## config.mk

```make
export PLATFORM = ihp-sg13g2
export DESIGN_NAME = sid_spi_regs
export DESIGN_NICKNAME = d
export VERILOG_FILES = /design/src/rtl/sid_spi_regs.sv
export SDC_FILE = /design/constraint.sdc
export NUM_CORES = 1
export LEC_CHECK = 0
export ABC_AREA = 1
export BUFFER_PORTS_ARGS = -buffer_cell sg13g2_buf_2
export CORE_UTILIZATION = 50
export CTS_CLUSTER_DIAMETER = 60
export DETAILED_ROUTE_END_ITERATION = 8
export HOLD_SLACK_MARGIN = 0.08
export PLACE_DENSITY_LB_ADDON = 0.1
export SLEW_MARGIN = 20
export SYNTH_ARGS = -nofsm -noshare
export SYNTH_HDL_FRONTEND = slang
export SYNTH_SLANG_ARGS = --single-unit
```

## constraint.sdc

```tcl
create_clock -name clk -period 2.5 [get_ports clk]
set_input_delay 0.25 -clock clk [delete_from_list [all_inputs] [get_ports clk]]
set_output_delay 0.25 -clock clk [all_outputs]
set_load 0.01 [all_outputs]
```

## src/rtl/sid_spi_regs.sv

```systemverilog
`timescale 1ns/1ps
// SPI mode-0 slave exposing the SID voice register file, fully oversampled in clk.
// Optional readback shift-out path enabled by defining SID_SPI_READBACK_EN.
module sid_spi_regs #(
  parameter int unsigned SYNC_STAGES = 2
) (
  input  logic        clk,
  input  logic        rst_n,
  input  logic        spi_sck,
  input  logic        spi_cs_n,
  input  logic        spi_mosi,
  output logic        spi_miso,
  output logic [15:0] frequency,
  output logic [7:0]  duration,
  output logic [7:0]  attack,
  output logic [7:0]  sustain,
  output logic [7:0]  waveform,
  output logic        frame_err
);

  localparam int unsigned CNT_W  = 5;
  localparam int unsigned DATA_W = 8;
  localparam logic [CNT_W-1:0] LAST_BIT = CNT_W'(15);

  typedef enum logic [1:0] {IDLE, SHIFT, DONE} state_t;
  state_t state, state_nx;

  logic [SYNC_STAGES-1:0] sck_sync, cs_sync, mosi_sync;
  logic sck_q, cs_q;
  logic sck_s, cs_s, mosi_s;
  logic sck_rise_c, cs_fall_c, cs_rise_c;
  logic [CNT_W-1:0] cnt;
  logic [14:0] shift_in;
  logic [15:0] frame_c;
  logic [DATA_W-1:0] shadow;
  logic clr_cnt_c, shift_en_c, commit_c, abort_c;

  // cs chain resets low so a select already active at reset release is not taken as a new frame
  always_ff @(posedge clk or negedge rst_n) begin
    if (!rst_n) begin
      sck_sync  <= '0;
      cs_sync   <= '0;
      mosi_sync <= '0;
      sck_q     <= 1'b0;
      cs_q      <= 1'b0;
    end else begin
      sck_sync  <= {sck_sync[SYNC_STAGES-2:0], spi_sck};
      cs_sync   <= {cs_sync[SYNC_STAGES-2:0], spi_cs_n};
      mosi_sync <= {mosi_sync[SYNC_STAGES-2:0], spi_mosi};
      sck_q     <= sck_s;
      cs_q      <= cs_s;
    end
  end

  assign sck_s      = sck_sync[SYNC_STAGES-1];
  assign cs_s       = cs_sync[SYNC_STAGES-1];
  assign mosi_s     = mosi_sync[SYNC_STAGES-1];
  assign sck_rise_c = sck_s & ~sck_q;
  assign cs_fall_c  = ~cs_s & cs_q;
  assign cs_rise_c  = cs_s & ~cs_q;
  assign frame_c    = {shift_in, mosi_s};

  always_ff @(posedge clk or negedge rst_n) begin
    if (!rst_n) state <= IDLE;
    else        state <= state_nx;
  end

  always_comb begin
    state_nx = state;
    case (state)
      IDLE:    if (cs_fall_c) state_nx = SHIFT;
      SHIFT:   if (cs_rise_c) state_nx = IDLE;
               else if (sck_rise_c && (cnt == LAST_BIT)) state_nx = DONE;
      DONE:    if (cs_rise_c) state_nx = IDLE;
      default: state_nx = IDLE;
    endcase
  end

  always_comb begin
    clr_cnt_c  = 1'b0;
    shift_en_c = 1'b0;
    commit_c   = 1'b0;
    abort_c    = 1'b0;
    case (state)
      IDLE:  clr_cnt_c = cs_fall_c;
      SHIFT: begin
        if (cs_rise_c) begin
          abort_c = (cnt != '0);
        end else if (sck_rise_c) begin
          shift_en_c = 1'b1;
          commit_c   = (cnt == LAST_BIT);
        end
      end
      default: ;
    endcase
  end

  // Frame capture and register file; a write lands on the edge that takes in bit 0
  always_ff @(posedge clk or negedge rst_n) begin
    if (!rst_n) begin
      cnt       <= '0;
      shift_in  <= '0;
      shadow    <= '0;
      frequency <= '0;
      duration  <= '0;
      attack    <= '0;
      sustain   <= '0;
      waveform  <= '0;
      frame_err <= 1'b0;
    end else begin
      frame_err <= abort_c;
      if (clr_cnt_c)       cnt <= '0;
      else if (shift_en_c) cnt <= cnt + CNT_W'(1);
      if (shift_en_c) shift_in <= {shift_in[13:0], mosi_s};
      if (commit_c && frame_c[15]) begin
        case (frame_c[14:8])
          7'h00:   shadow    <= frame_c[7:0];
          7'h01:   frequency <= {frame_c[7:0], shadow};
          7'h02:   duration  <= frame_c[7:0];
          7'h03:   attack    <= frame_c[7:0];
          7'h04:   sustain   <= frame_c[7:0];
          7'h05:   waveform  <= frame_c[7:0];
          default: ;
        endcase
      end
    end
  end

`ifdef SID_SPI_READBACK_EN
  logic sck_fall_c, load_out_c, shift_out_c;
  logic [6:0] rd_addr_c;
  logic [DATA_W-1:0] rdata_c, shift_out;

  assign sck_fall_c  = ~sck_s & sck_q;
  assign rd_addr_c   = {shift_in[5:0], mosi_s};
  assign load_out_c  = (state == SHIFT) && !cs_rise_c && sck_rise_c && (cnt == CNT_W'(7));
  assign shift_out_c = (state == SHIFT) && !cs_rise_c && sck_fall_c && (cnt >= CNT_W'(8));

  always_comb begin
    rdata_c = '0;
    case (rd_addr_c)
      7'h00:   rdata_c = shadow;
      7'h01:   rdata_c = frequency[15:8];
      7'h02:   rdata_c = duration;
      7'h03:   rdata_c = attack;
      7'h04:   rdata_c = sustain;
      7'h05:   rdata_c = waveform;
      default: rdata_c = '0;
    endcase
  end

  // Write frames load zeros so miso stays low for them
  always_ff @(posedge clk or negedge rst_n) begin
    if (!rst_n) begin
      shift_out <= '0;
      spi_miso  <= 1'b0;
    end else if (state == IDLE) begin
      spi_miso  <= 1'b0;
    end else if (load_out_c) begin
      shift_out <= shift_in[6] ? '0 : rdata_c;
    end else if (shift_out_c) begin
      spi_miso  <= shift_out[DATA_W-1];
      shift_out <= {shift_out[DATA_W-2:0], 1'b0};
    end
  end
`else
  assign spi_miso = 1'b0;
`endif

endmodule
```

---- After elaboration in Yosys (flattened, before gate mapping) ----
Cells that the tools add are included.
word-level totals
  register bits after elaboration ......... 87
  bits of input ports ..................... 5
operators by class
  $add $sub $neg .......................... 1
  eq/ne operators ......................... 11
  muxes and demuxes ....................... 16
  bitwise operators ....................... 6
  reduce and logical (&&, ||, !) cells .... 13
operators by type and width
  cell                 number
  $eq 7x2->1 const B   2
  $eq 7x3->1 const B   2
  $reduce_and 2->1     6
  $mux 5               2
  $mux 1               9
  $mux 2               4
  $eq 7x1->1 const B   1
  $logic_not 7->1      1
  $pmux 2 s3           1
  $add 5x1->5 const B  1
  $eq 5x4->1 const B   1
  $reduce_bool 5->1    1
  $ne 2x2->1 const B   2
  $and 1x1->1          3
  $ne 3x3->1 const B   1
  $not 1->1            3
  $reduce_and 3->1     1
  $eq 2x1->1 const B   1
  $eq 2x2->1 const B   1
  $logic_and 1x1->1    2
  $logic_not 2->1      1
  $reduce_bool 2->1    1

---- Depth between registers and ports, before layout ----
Gate-level depths: netlist of run 1.
  depth after elaboration ................. 7
  gate-level depth with buffers ........... 9

---- Worst setup path before layout of run 1 ----
OpenSTA, ideal clock, no wires.
  path kind ............................... register -> register
  start point ............................. reg state[1]
  end point ............................... reg frequency[15]
  setup time .............................. 117 ps
  arrival time ............................ 946 ps
  path slack .............................. 1437 ps
  stages on the path, launching flop included .. 9
  clock period less this slack ............ 1063 ps
  cells stage by stage .................... dfrbpq_1 inv_4 nand2_2 nor2_2 nand3_1 nor3_2 buf_8 nand3_1 nand2_1
on the way
  longest elaborated chain between the ends .. 4
RTL lines
  item                        RTL line  text
  from (decl)                 26        state_t state, state_nx;
  from (signal assigned)      65        else state <= state_nx;
  $eq 2x1->1                  84        case (state)
  $mux 1                      84
  $logic_and 1x1->1           115       if (commit_c && frame_c[15]) begin
  $reduce_and 2->1 (no line)  --
  to (signal assigned)        118       7'h01: frequency <= {frame_c[7:0], shadow};
  to (decl)                   13        output logic [15:0] frequency,
No other way between the ends.
A chain may end at the register's enable or synchronous reset.

---- Worst setup path after layout of run 1 ----
  start point ............................. reg shift_in[7]
  end point ............................... reg frequency[7]
on the way
  longest elaborated chain between the ends .. 2
RTL lines
  item                        RTL line  text
  from (decl)                 33        logic [14:0] shift_in;
  from (signal assigned)      114       if (shift_en_c) shift_in <= {shift_in[13:0], mosi_s};
  $eq 7x1->1                  116       case (frame_c[14:8])
  $reduce_and 2->1 (no line)  --
No other way between the ends.

==> impl_metrics.yaml, run 1 <==
run_status:
  status: "complete, but fails checks"
  violations: "max-fanout violations"
die:
  n_tap_cell: 0
  initial_core_util_pct: 51.65
  die_h_um: 151.4
  dieArea_um2: 22920
  design.portCount: 55
  core_um2: 13120
  std_cell_rows: 30
  fp.dieW_um: 151.4
grt:
  track_usage_pct: 7.114
  first_global_vias: 2846
  grt_max_degree: 17
  antenna_found_initial: 0
  gr-total-overflow: 0
  grt_pass1_wl_mm: 18.59
worst_setup_path:
  path_cells: "inv_1, nor2_1, nor2b_1, nand4_1, buf_1, nand2_1, nand2_1"
  r2r_end: "frequency[7]"
  rr_startpoint: "shift_in[7]"
  cpPeakStageDelay_ns: 0.38
  reg2reg_depth: 7
  cp.required_ns: 2.72
  cpMostUsedCell: "nand2_1"
  r2r_slack_ns: 1.00
  crit_family: "simple AND/OR/NAND/NOR gates"
  end_kind: "register"
  cp_data_arrival_time_ns: 1.72
  cp_slowest_cell: "nand4_1"
  path_class: "register to register"
  startpoint_type: "register"
  cp_num_buf_inv: 2
  cp_max_fo: 8
sta:
  min_period_ns: 1.499
  timing.slew.headroom_pct: 81.78
  setup_viol: 0
  max_freq_mhz: 667.0
  drv_fanout: 1
  rsz0062_at_grt: "false"
  tightest_slew_ns: 0.4569
  finClkSkew_ns: 0.008174
  finalCritPeriodShare_pct: 59.97
  fin_tns_setup_ns: 0
  drv_slew: 0
  hold_viol: 0
worst_hold_path:
  hold_path.class: "primary input to async pin"
clocking:
  cts_resized: 0
  clockRootBuffer: "buf_4"
  cts_buffer_depth: 2
  cts_tree: "done"
  cts_setup_buffers: 0
  htreeDepth: 4
  clkTransAtPathRegs_ns: 0.04
  cts_buffers: 17
  clkLatencyLatePin_ns: 0.34
  cts.sinks: 87
run:
  cap_violations: 0
layout:
  layout_common_cells: "125 x nand2_1, 87 x dfrbpq_1, 59 x nand3_1"
  fin_area_um2: 7726
  synthToLayoutAreaGrowth_pct: 14.03
  num_antenna_cells: 0
  final_common_cell: "nand2_1"
  postLayoutCoreUtil_pct: 58.89
  drive_gt1_share_pct: 18.01
  fin_nets: 470
  num-fill-cells: 730
detailed_routing:
  drtAntennaViolNets: 0
  drtIter0Drc: 147
  routed_wl_mm: 11.52
  drc_errors: 0
  first_pass_iters: 4
  wl_per_cell_um: 24.40
  viasPerCell: 5.773
  via_count: 2725
logic_synthesis:
  yosys_warnings: 1
  yosysSeqAreaShare_pct: 62.91
  synthFlopType: "dfrbpq_1"
  syn_area_per_cell_um2: 17.88
  synth_seq_cells: 87
  syn-num-nets: 384
  syn-instance-count: 379
  ys_types: 24
  syn_area_um2: 6775
power_and_ir_drop:
  p_per_area_nw_per_um2: 416.2
  ir_worst_vdd_mv: 7.334
  cellLeakagePower_nw: 370.9
placed_design:
  placed_cell_area_um2: 7236
  gp_congestion: 0.4864
  dp_hpwl_mm: 8.457
  port_buffers: 53
per-stage QoR:
step | power (mW) | setup slack, ns | instances | hold slack, ns
6_report | 3.215 | 1.001 | 472 | 0.1568
5_1_grt | 3.336 | 0.8507 | 472 | 0.1225
4_1_cts | 3.233 | 0.9812 | 472 | 0.1415
3_5_place_dp | 2.392 | 0.9917 | 443 | 0.1842
3_3_place_gp | 2.385 | 1.055 | 443 | 0.1841
2_1_floorplan | 2.292 | 1.437 | 379 | 0.1836
cell type report:
type | instances | area (µm²) | share of cell area [%]
clock buffers | 17 | 391.9 | 5.073
clock inverters | 9 | 48.99 | 0.6341
inverters | 21 | 127.0 | 1.644
multi-input cells | 249 | 2125 | 27.50
flip-flops and latches | 87 | 4262 | 55.17
tie cells | 1 | 7.258 | 0.09394
repair buffers | 88 | 763.9 | 9.887
worst reg2reg max path, stage delays in order, from the launching register on:
cell and delay (ns):
dfrbpq_1 0.23, inv_1 0.12, nor2_1 0.07, nor2b_1 0.25, nand4_1 0.38, buf_1 0.22, nand2_1 0.06, nand2_1 0.05
cells by family after synthesis:
kind of cell / after synthesis / share of synthesized area, %
AOI/OAI and AO/OA: 13 / 1.741
buffers and inverters: 42 / 5.624
DFF: 87 / 62.91
muxes: 7 / 1.875
other: 1 / 0.1071
and+or+nand+nor: 229 / 27.75
worst max path at each step:
stage / from / end / slack (ns) / cells after the start
finish: shift_in[7] / frequency[7] / 1.00 / 7
global route: shift_in[7] / frequency[0] / 0.85 / 7
floorplan: state[1] / frequency[15] / 1.44 / 8
global placement: shift_in[7] / frequency[3] / 1.06 / 7
CTS: shift_in[7] / frequency[7] / 0.98 / 7
detailed placement: shift_in[7] / frequency[7] / 0.99 / 7
what timing repair did:
action	CTS	global route
hold buffers	3	0
endpoints found under the setup margin	0	0
hold endpoints to repair	3	0
per-layer routing:
metal	track usage, %	vias to the layer above	share of wire [%]	routed length [µm]
Metal5	0	-	0	0
Metal3	11.13	29	46	5260
Metal1	-	1483	-	-
Metal4	0	0	1.7	195
Metal2	18.18	1213	53	6063
report_power, final:
| part | switching (mW) | internal (mW) |
|---|---|---|
| registers | 0.106 | 2.03 |
| clock network | 0.350 | 0.493 |
| logic | 0.145 | 0.0901 |
Yosys cell counts (5+ instances only):
| cell type | number | share of area (%) |
|---|---|---|
| nand3_1 | 59 | 7.9 |
| mux2_1 | 7 | 1.9 |
| buf_1 | 9 | 0.96 |
| nor2_1 | 15 | 1.6 |
| inv_1 | 18 | 1.4 |
| a21oi_1 | 5 | 0.67 |
| nand2_1 | 125 | 13 |
| nor3_1 | 8 | 1.1 |
| o21ai_1 | 8 | 1.1 |
| nand4_1 | 6 | 0.96 |
| dfrbpq_1 | 87 | 63 |
registers in the layout, summed over array words and instances, names as in the netlist:
register,cells
sck_sync,2
cs_sync,2
shadow,8
state,2
cnt,5
cs_q,1
shift_in,15
frame_err,1
waveform,8
mosi_sync,2
frequency,16
sck_q,1
duration,8
sustain,8
attack,8
Power figures use the tool's default switching activity.
==> run 2, diff against run 1 <==
--- a/config.mk
+++ b/config.mk
@@ -5,7 +5,7 @@
 export SDC_FILE = /design/constraint.sdc
 export NUM_CORES = 1
 export LEC_CHECK = 0
-export ABC_AREA = 1
+export ABC_AREA = 0
 export BUFFER_PORTS_ARGS = -buffer_cell sg13g2_buf_2
 export CORE_UTILIZATION = 50
 export CTS_CLUSTER_DIAMETER = 60
==> constraint.sdc (replaced) <==
create_clock -name clk -period 1.2 [get_ports clk]
set_input_delay 0.12 -clock clk [delete_from_list [all_inputs] [get_ports clk]]
set_output_delay 0.12 -clock clk [all_outputs]
set_load 0.01 [all_outputs]
==> impl_metrics.yaml, run 2 <==
layout:
  final_common_cell: "dfrbpq_1"
  layout_common_cells: "87 x dfrbpq_1, 68 x mux2_1, 60 x buf_2"
  largest_reg_flops: 16
  num-fill-cells: 580
  fin_area_um2: 7510
  reg_top3: "frequency (16), shift_in (15)"
  instances_no_fill: 345
  drive_gt1_share_pct: 25.22
  fin_nets: 343
  synthToLayoutAreaGrowth_pct: 20.99
  largest-register: "frequency"
  num_antenna_cells: 0
sta:
  drv_slew: 0
  max_freq_mhz: 840.2
  fin_tns_setup_ns: 0
  setup_viol: 0
  whs_ns: 0.1941
  min_period_ns: 1.190
  finalCritPeriodShare_pct: 99.18
  drv_fanout: 1
  hold_viol: 0
  finClkSkew_ns: 0.003665
  rsz0062_at_grt: "true"
  tightest_slew_ns: 0.2237
  timing.slew.headroom_pct: 91.08
placed_design:
  dp_hpwl_mm: 6.876
  port_buffers: 53
  gp_congestion: 0.5020
  post-place-cells: 313
  placed_cell_area_um2: 6987
grt:
  antenna_found_initial: 0
  first_global_vias: 2213
  track_usage_pct: 6.248
  grt_max_degree: 17
  grt_pass1_wl_mm: 14.67
  gr-total-overflow: 0
logic_synthesis:
  syn_area_um2: 6207
  syn-num-nets: 229
  synth_top_area_share_pct: 68.66
  yosysMostFrequentCell: "dfrbpq_1"
  synth_seq_cells: 87
  synthTopCellsByCount: "87 x dfrbpq_1, 68 x mux2_1, 7 x buf_2, 7 x inv_1, 7 x nand4_1"
  yosys_warnings: 1
  syn-instance-count: 224
  ys_types: 25
  yosysSeqAreaShare_pct: 68.66
  synth_area_leaders: "dfrbpq_1 69%, mux2_1 20%, nand4_1 1.2%"
  yosys.area.top_type: "dfrbpq_1"
  synthFlopType: "dfrbpq_1"
  syn_area_per_cell_um2: 27.71
detailed_routing:
  wl_per_cell_um: 27.02
  drtAntennaViolNets: 0
  routed_wl_mm: 9.323
  viasPerCell: 5.730
  first_pass_iters: 4
  wl_metal3_mm: 4.624
  drc_errors: 0
  drtIter0Drc: 74
  route.metal4.wl_um: 47
  via_count: 1977
  wl_metal2_mm: 4.651
die:
  std_cell_rows: 29
  n_tap_cell: 0
  dieArea_um2: 21440
  initial_core_util_pct: 51.07
  design.portCount: 55
  die_h_um: 146.4
  core_um2: 12150
  fp.dieW_um: 146.4
run_status:
  status: "complete, but fails checks"
  violations: "max-fanout violations"
worst_setup_path:
  reg2reg_depth: 6
  path_class: "register to register"
  end_kind: "register"
  cp_data_arrival_time_ns: 1.41
  cp.required_ns: 1.42
  startpoint_type: "register"
  cp_max_fo: 6
power_and_ir_drop:
  cellLeakagePower_nw: 344.8
  p_per_area_nw_per_um2: 823.8
  power_mw: 6.186
  ir_worst_vdd_mv: 7.931
clocking:
  cts_buffers: 17
  cts_tree: "done"
  clockRootBuffer: "buf_4"
  clkTransAtPathRegs_ns: 0.04
  cts.sinks: 87
  cts_buffer_depth: 2
  clkLatencyLatePin_ns: 0.34
  htreeDepth: 4
worst_hold_path:
  holdPathStages: 0
  hold_path.class: "register to register"
run:
  cap_violations: 0
-- run 2: changes by cell type in the layout (fill, tap and decap cells not counted), moves of 7 or more --
cell / delta
nor2_1: -9
nand2_1: -121
mux2_1: +61
inv_1: -11
nand3_1: -59
nor3_1: -7
-- run 2: kinds of logic (layout without fill, tap and decap cells) --
family                 Yosys count  in the layout  synth area share (%)
flip-flops                      87             87                 68.66
other                            1              1                0.1169
AND/OR/NAND/NOR                 39             39                 6.460
XOR/XNOR                         3              3                0.7015
AO/OA/AOI/OAI                    9              9                 1.315
multiplexers                    68             68                 19.88
buffers and inverters           17            138                 2.865
-- run 2: worst max-delay path, stage by stage, from the launching register on --
cell and delay, ns:
dfrbpq_1 0.17, or4_1 0.21, nor4_2 0.14, buf_2 0.14
nand4_1 0.14, buf_4 0.14, mux2_1 0.13
-- run 2: layer usage --
metal	share of wire, %	up-vias	track usage [%]
Metal5	0	-	0
Metal4	0.50	0	0
Metal3	50	9	11.06
Metal2	50	863	14.27
Metal1	-	1105	-
-- run 2: final timing paths --
| kind | start | end | slack [ns] |
|---|---|---|---|
| hold reg to reg | mosi_sync[0] | mosi_sync[1] | 0.19 |
| hold / removal | mosi_sync[0] | mosi_sync[1] | 0.19 |
| setup reg to reg | shift_in[13] | attack[2] | 0.01 |
| min in group asynchronous | rst_n | waveform[0] | 0.40 |
| max in group asynchronous | rst_n | shadow[3] | 0.41 |
| setup / recovery | shift_in[13] | attack[2] | 0.01 |
-- run 2: power breakdown --
group          internal (mW)  switching [mW]
registers               4.08           0.146
clock network           1.03           0.732
logic                  0.106          0.0993
total                   5.21           0.977
-- run 2: metrics by stage --
| step | setup WS, ns | util, % |
|---|---|---|
| floorplan | -0.03481 | - |
| global placement | -0.0009027 | 57.49 |
| detailed placement | -0.02895 | 57.49 |
| CTS | 0.004203 | 61.71 |
| global route | -0.07428 | 61.79 |
| finish | 0.009831 | 61.79 |
-- run 2: timing repair --
action | CTS | global route
pin swaps | 4 | 3
endpoints found under the hold margin | 6 | 0
hold buffers | 4 | 0
setup buffers | 1 | 1
setup endpoints to repair | 34 | 61
gates resized for setup | 0 | 1
-- run 2: area by class of cell --
cell class | instances | area (µm²) | area share [%]
Clock inverter | 9 | 48.99 | 0.6523
Timing Repair Buffer | 105 | 1002 | 13.34
Sequential cell | 87 | 4262 | 56.75
Multi-Input combinational cell | 119 | 1760 | 23.44
Inverter | 7 | 38.10 | 0.5074
Tie cell | 1 | 7.258 | 0.09664
Clock buffer | 17 | 391.9 | 5.219
==> run 3, diff against run 2 <==
--- a/config.mk
+++ b/config.mk
@@ -7,6 +7,7 @@
 export LEC_CHECK = 0
 export ABC_AREA = 0
 export BUFFER_PORTS_ARGS = -buffer_cell sg13g2_buf_2
+export CORE_MARGIN = 24
 export CORE_UTILIZATION = 50
 export CTS_CLUSTER_DIAMETER = 60
 export DETAILED_ROUTE_END_ITERATION = 8
==> constraint.sdc (replaced) <==
create_clock -name clk -period 1.2 [get_ports clk]
set_input_delay 0.06 -clock clk [delete_from_list [all_inputs] [get_ports clk]]
set_output_delay 0.06 -clock clk [all_outputs]
set_load 0.01 [all_outputs]
==> impl_metrics.yaml, run 3 (synthesized netlist as in run 2, its figures left out) <==
run_status:
  status: "complete, but fails checks"
  violations: "max-fanout violations, negative setup slack"
grt:
  first_global_vias: 2292
  grt.busiest_layer: "Metal2"
  track_usage_pct: 5.419
  use_metal3_pct: 9.750
  grt_pass1_wl_mm: 15.48
  metal2_usage_pct: 12.15
  metal4_usage_pct: 0
  grt_max_degree: 17
  gr-total-overflow: 0
  antenna_found_initial: 0
layout:
  num_antenna_cells: 0
  largest_reg_flops: 16
  final_common_cell: "dfrbpq_1"
  drive_gt1_share_pct: 25.93
  reg_top3: "frequency (16), shift_in (15)"
  postLayoutCoreUtil_pct: 64.07
  synthToLayoutAreaGrowth_pct: 21.66
  seq_area_um2: 4262
  layout_common_cells: "87 x dfrbpq_1, 68 x mux2_1, 63 x buf_2"
  largest-register: "frequency"
  fin_nets: 349
  multi_input_area_um2: 1762
  num-fill-cells: 548
die:
  core_um2: 11790
  initial_core_util_pct: 52.66
  std_cell_rows: 28
  n_tap_cell: 0
  die_h_um: 159.4
  fp.dieW_um: 159.4
  dieArea_um2: 25410
  design.portCount: 55
sta:
  timing.final.ws_setup_ns: -0.07334
  drv_fanout: 1
  finalCritPeriodShare_pct: 106.1
  timing.slew.headroom_pct: 91.13
  hold_viol: 0
  setup_viol: 48
  rsz0062_at_grt: "true"
  min_period_ns: 1.273
  drv_slew: 0
  max_freq_mhz: 785.3
  finClkSkew_ns: 0.003579
  tightest_slew_ns: 0.2224
clocking:
  htreeDepth: 4
  cts_buffers: 17
  clkLatencyLatePin_ns: 0.33
  cts_buffer_depth: 2
  clkTransAtPathRegs_ns: 0.03
  clockRootBuffer: "buf_4"
  cts.sinks: 87
  cts_tree: "done"
power_and_ir_drop:
  clkPwrFrac_pct: 28.2
  switching_share_pct: 15.30
  ir_worst_vdd_mv: 5.875
  p_seq_share_pct: 68.5
  power_mw: 6.150
  switchingPower_mw: 0.9408
  p_per_area_nw_per_um2: 814.4
  p_int_mw: 5.208
  combPwrFrac_pct: 3.3
  cellLeakagePower_nw: 317.6
detailed_routing:
  first_pass_iters: 4
  routed_wl_mm: 9.598
  drtAntennaViolNets: 0
  via_count: 2040
  drtIter0Drc: 58
  wl_per_cell_um: 27.34
  drc_errors: 0
  viasPerCell: 5.812
worst_setup_path:
  reg2reg_depth: 7
  r2r_end: "attack[4]"
  startpoint_type: "register"
  end_kind: "register"
  rr_startpoint: "shift_in[10]"
  r2r_slack_ns: -0.07
  cp_max_fo: 4
  cp_data_arrival_time_ns: 1.49
  cp.required_ns: 1.41
  path_class: "register to register"
placed_design:
  dp_hpwl_mm: 7.231
  placement.setup.worst_slack_ns: -0.1151
  gp_congestion: 0.5201
  port_buffers: 53
run:
  cap_violations: 0
worst_hold_path:
  hp-start: "spi_mosi"
  hold_path.class: "primary input to register"
  min_to: "mosi_sync[0]"
  holdPathStages: 2
## run 3: cell types whose count changed in the layout (fill, tap and decap cells not counted)
cell,change
buf_4,+1
and4_1,-1
buf_8,-1
buf_1,+3
buf_2,+3
and4_2,+1
## run 3: layout make-up
| cell class | count | share of cell area [%] |
|---|---|---|
| inverter | 7 | 0.5046 |
| tie | 1 | 0.09611 |
| clock inverter | 9 | 0.6487 |
| clock buffer | 17 | 5.190 |
| sequential | 87 | 56.44 |
| multi-input combinational | 119 | 23.33 |
| timing repair buffer | 111 | 13.79 |
## run 3: worst max-delay path by stage
stage | startpoint | slack, ns | depth (start not counted) | endpoint
after floorplan | shift_in[10] | -0.03 | 6 | frequency[10]
after global placement | shift_in[10] | -0.11 | 6 | attack[0]
after detailed placement | shift_in[10] | -0.12 | 6 | attack[7]
after CTS | shift_in[10] | -0.07 | 7 | attack[4]
after global routing | shift_in[11] | -0.16 | 7 | attack[1]
final | shift_in[10] | -0.07 | 7 | attack[4]
## run 3: worst max-delay path, stage by stage, from the launching register on
cell and delay, ns:
dfrbpq_1 0.17, or4_1 0.21, nor4_2 0.21, buf_1 0.12, nand4_1 0.11, buf_2 0.11
buf_2 0.10, mux2_1 0.13
## run 3: timing repair
item | in CTS | in global routing
setup buffers | 3 | 2
hold buffers | 4 | 0
endpoints found under the setup margin | 55 | 65
resized for setup | 4 | 2
hold endpoints to repair | 8 | 0
pin swaps | 3 | 2
## run 3: power by group through the flow
stage          clock, mW  combinational, mW  sequential [mW]
2_1_floorplan          0              0.101             4.21
3_3_place_gp           0              0.190             4.26
3_5_place_dp           0              0.194             4.26
4_1_cts             1.78              0.204             4.22
5_1_grt             1.90              0.226             4.24
6_report            1.73              0.203             4.22
## run 3: per-layer routing
metal	routed length [µm]	part of all wire (%)
Metal2	4746	49
Metal5	0	0
Metal3	4830	50
Metal4	21	0.22
## run 3: metrics by stage
stage | instances | area [µm²] | setup TNS [ns] | hold slack [ns]
finish | 351 | 7552 | -1.789 | 0.1891
global route | 351 | 7552 | -5.663 | 0.1649
CTS | 349 | 7526 | -1.955 | 0.1760
detailed placement | 316 | 6969 | -2.588 | 0.1511
global placement | 316 | 6969 | -1.357 | 0.1513
floorplan | 224 | 6207 | -0.4383 | 0.09223
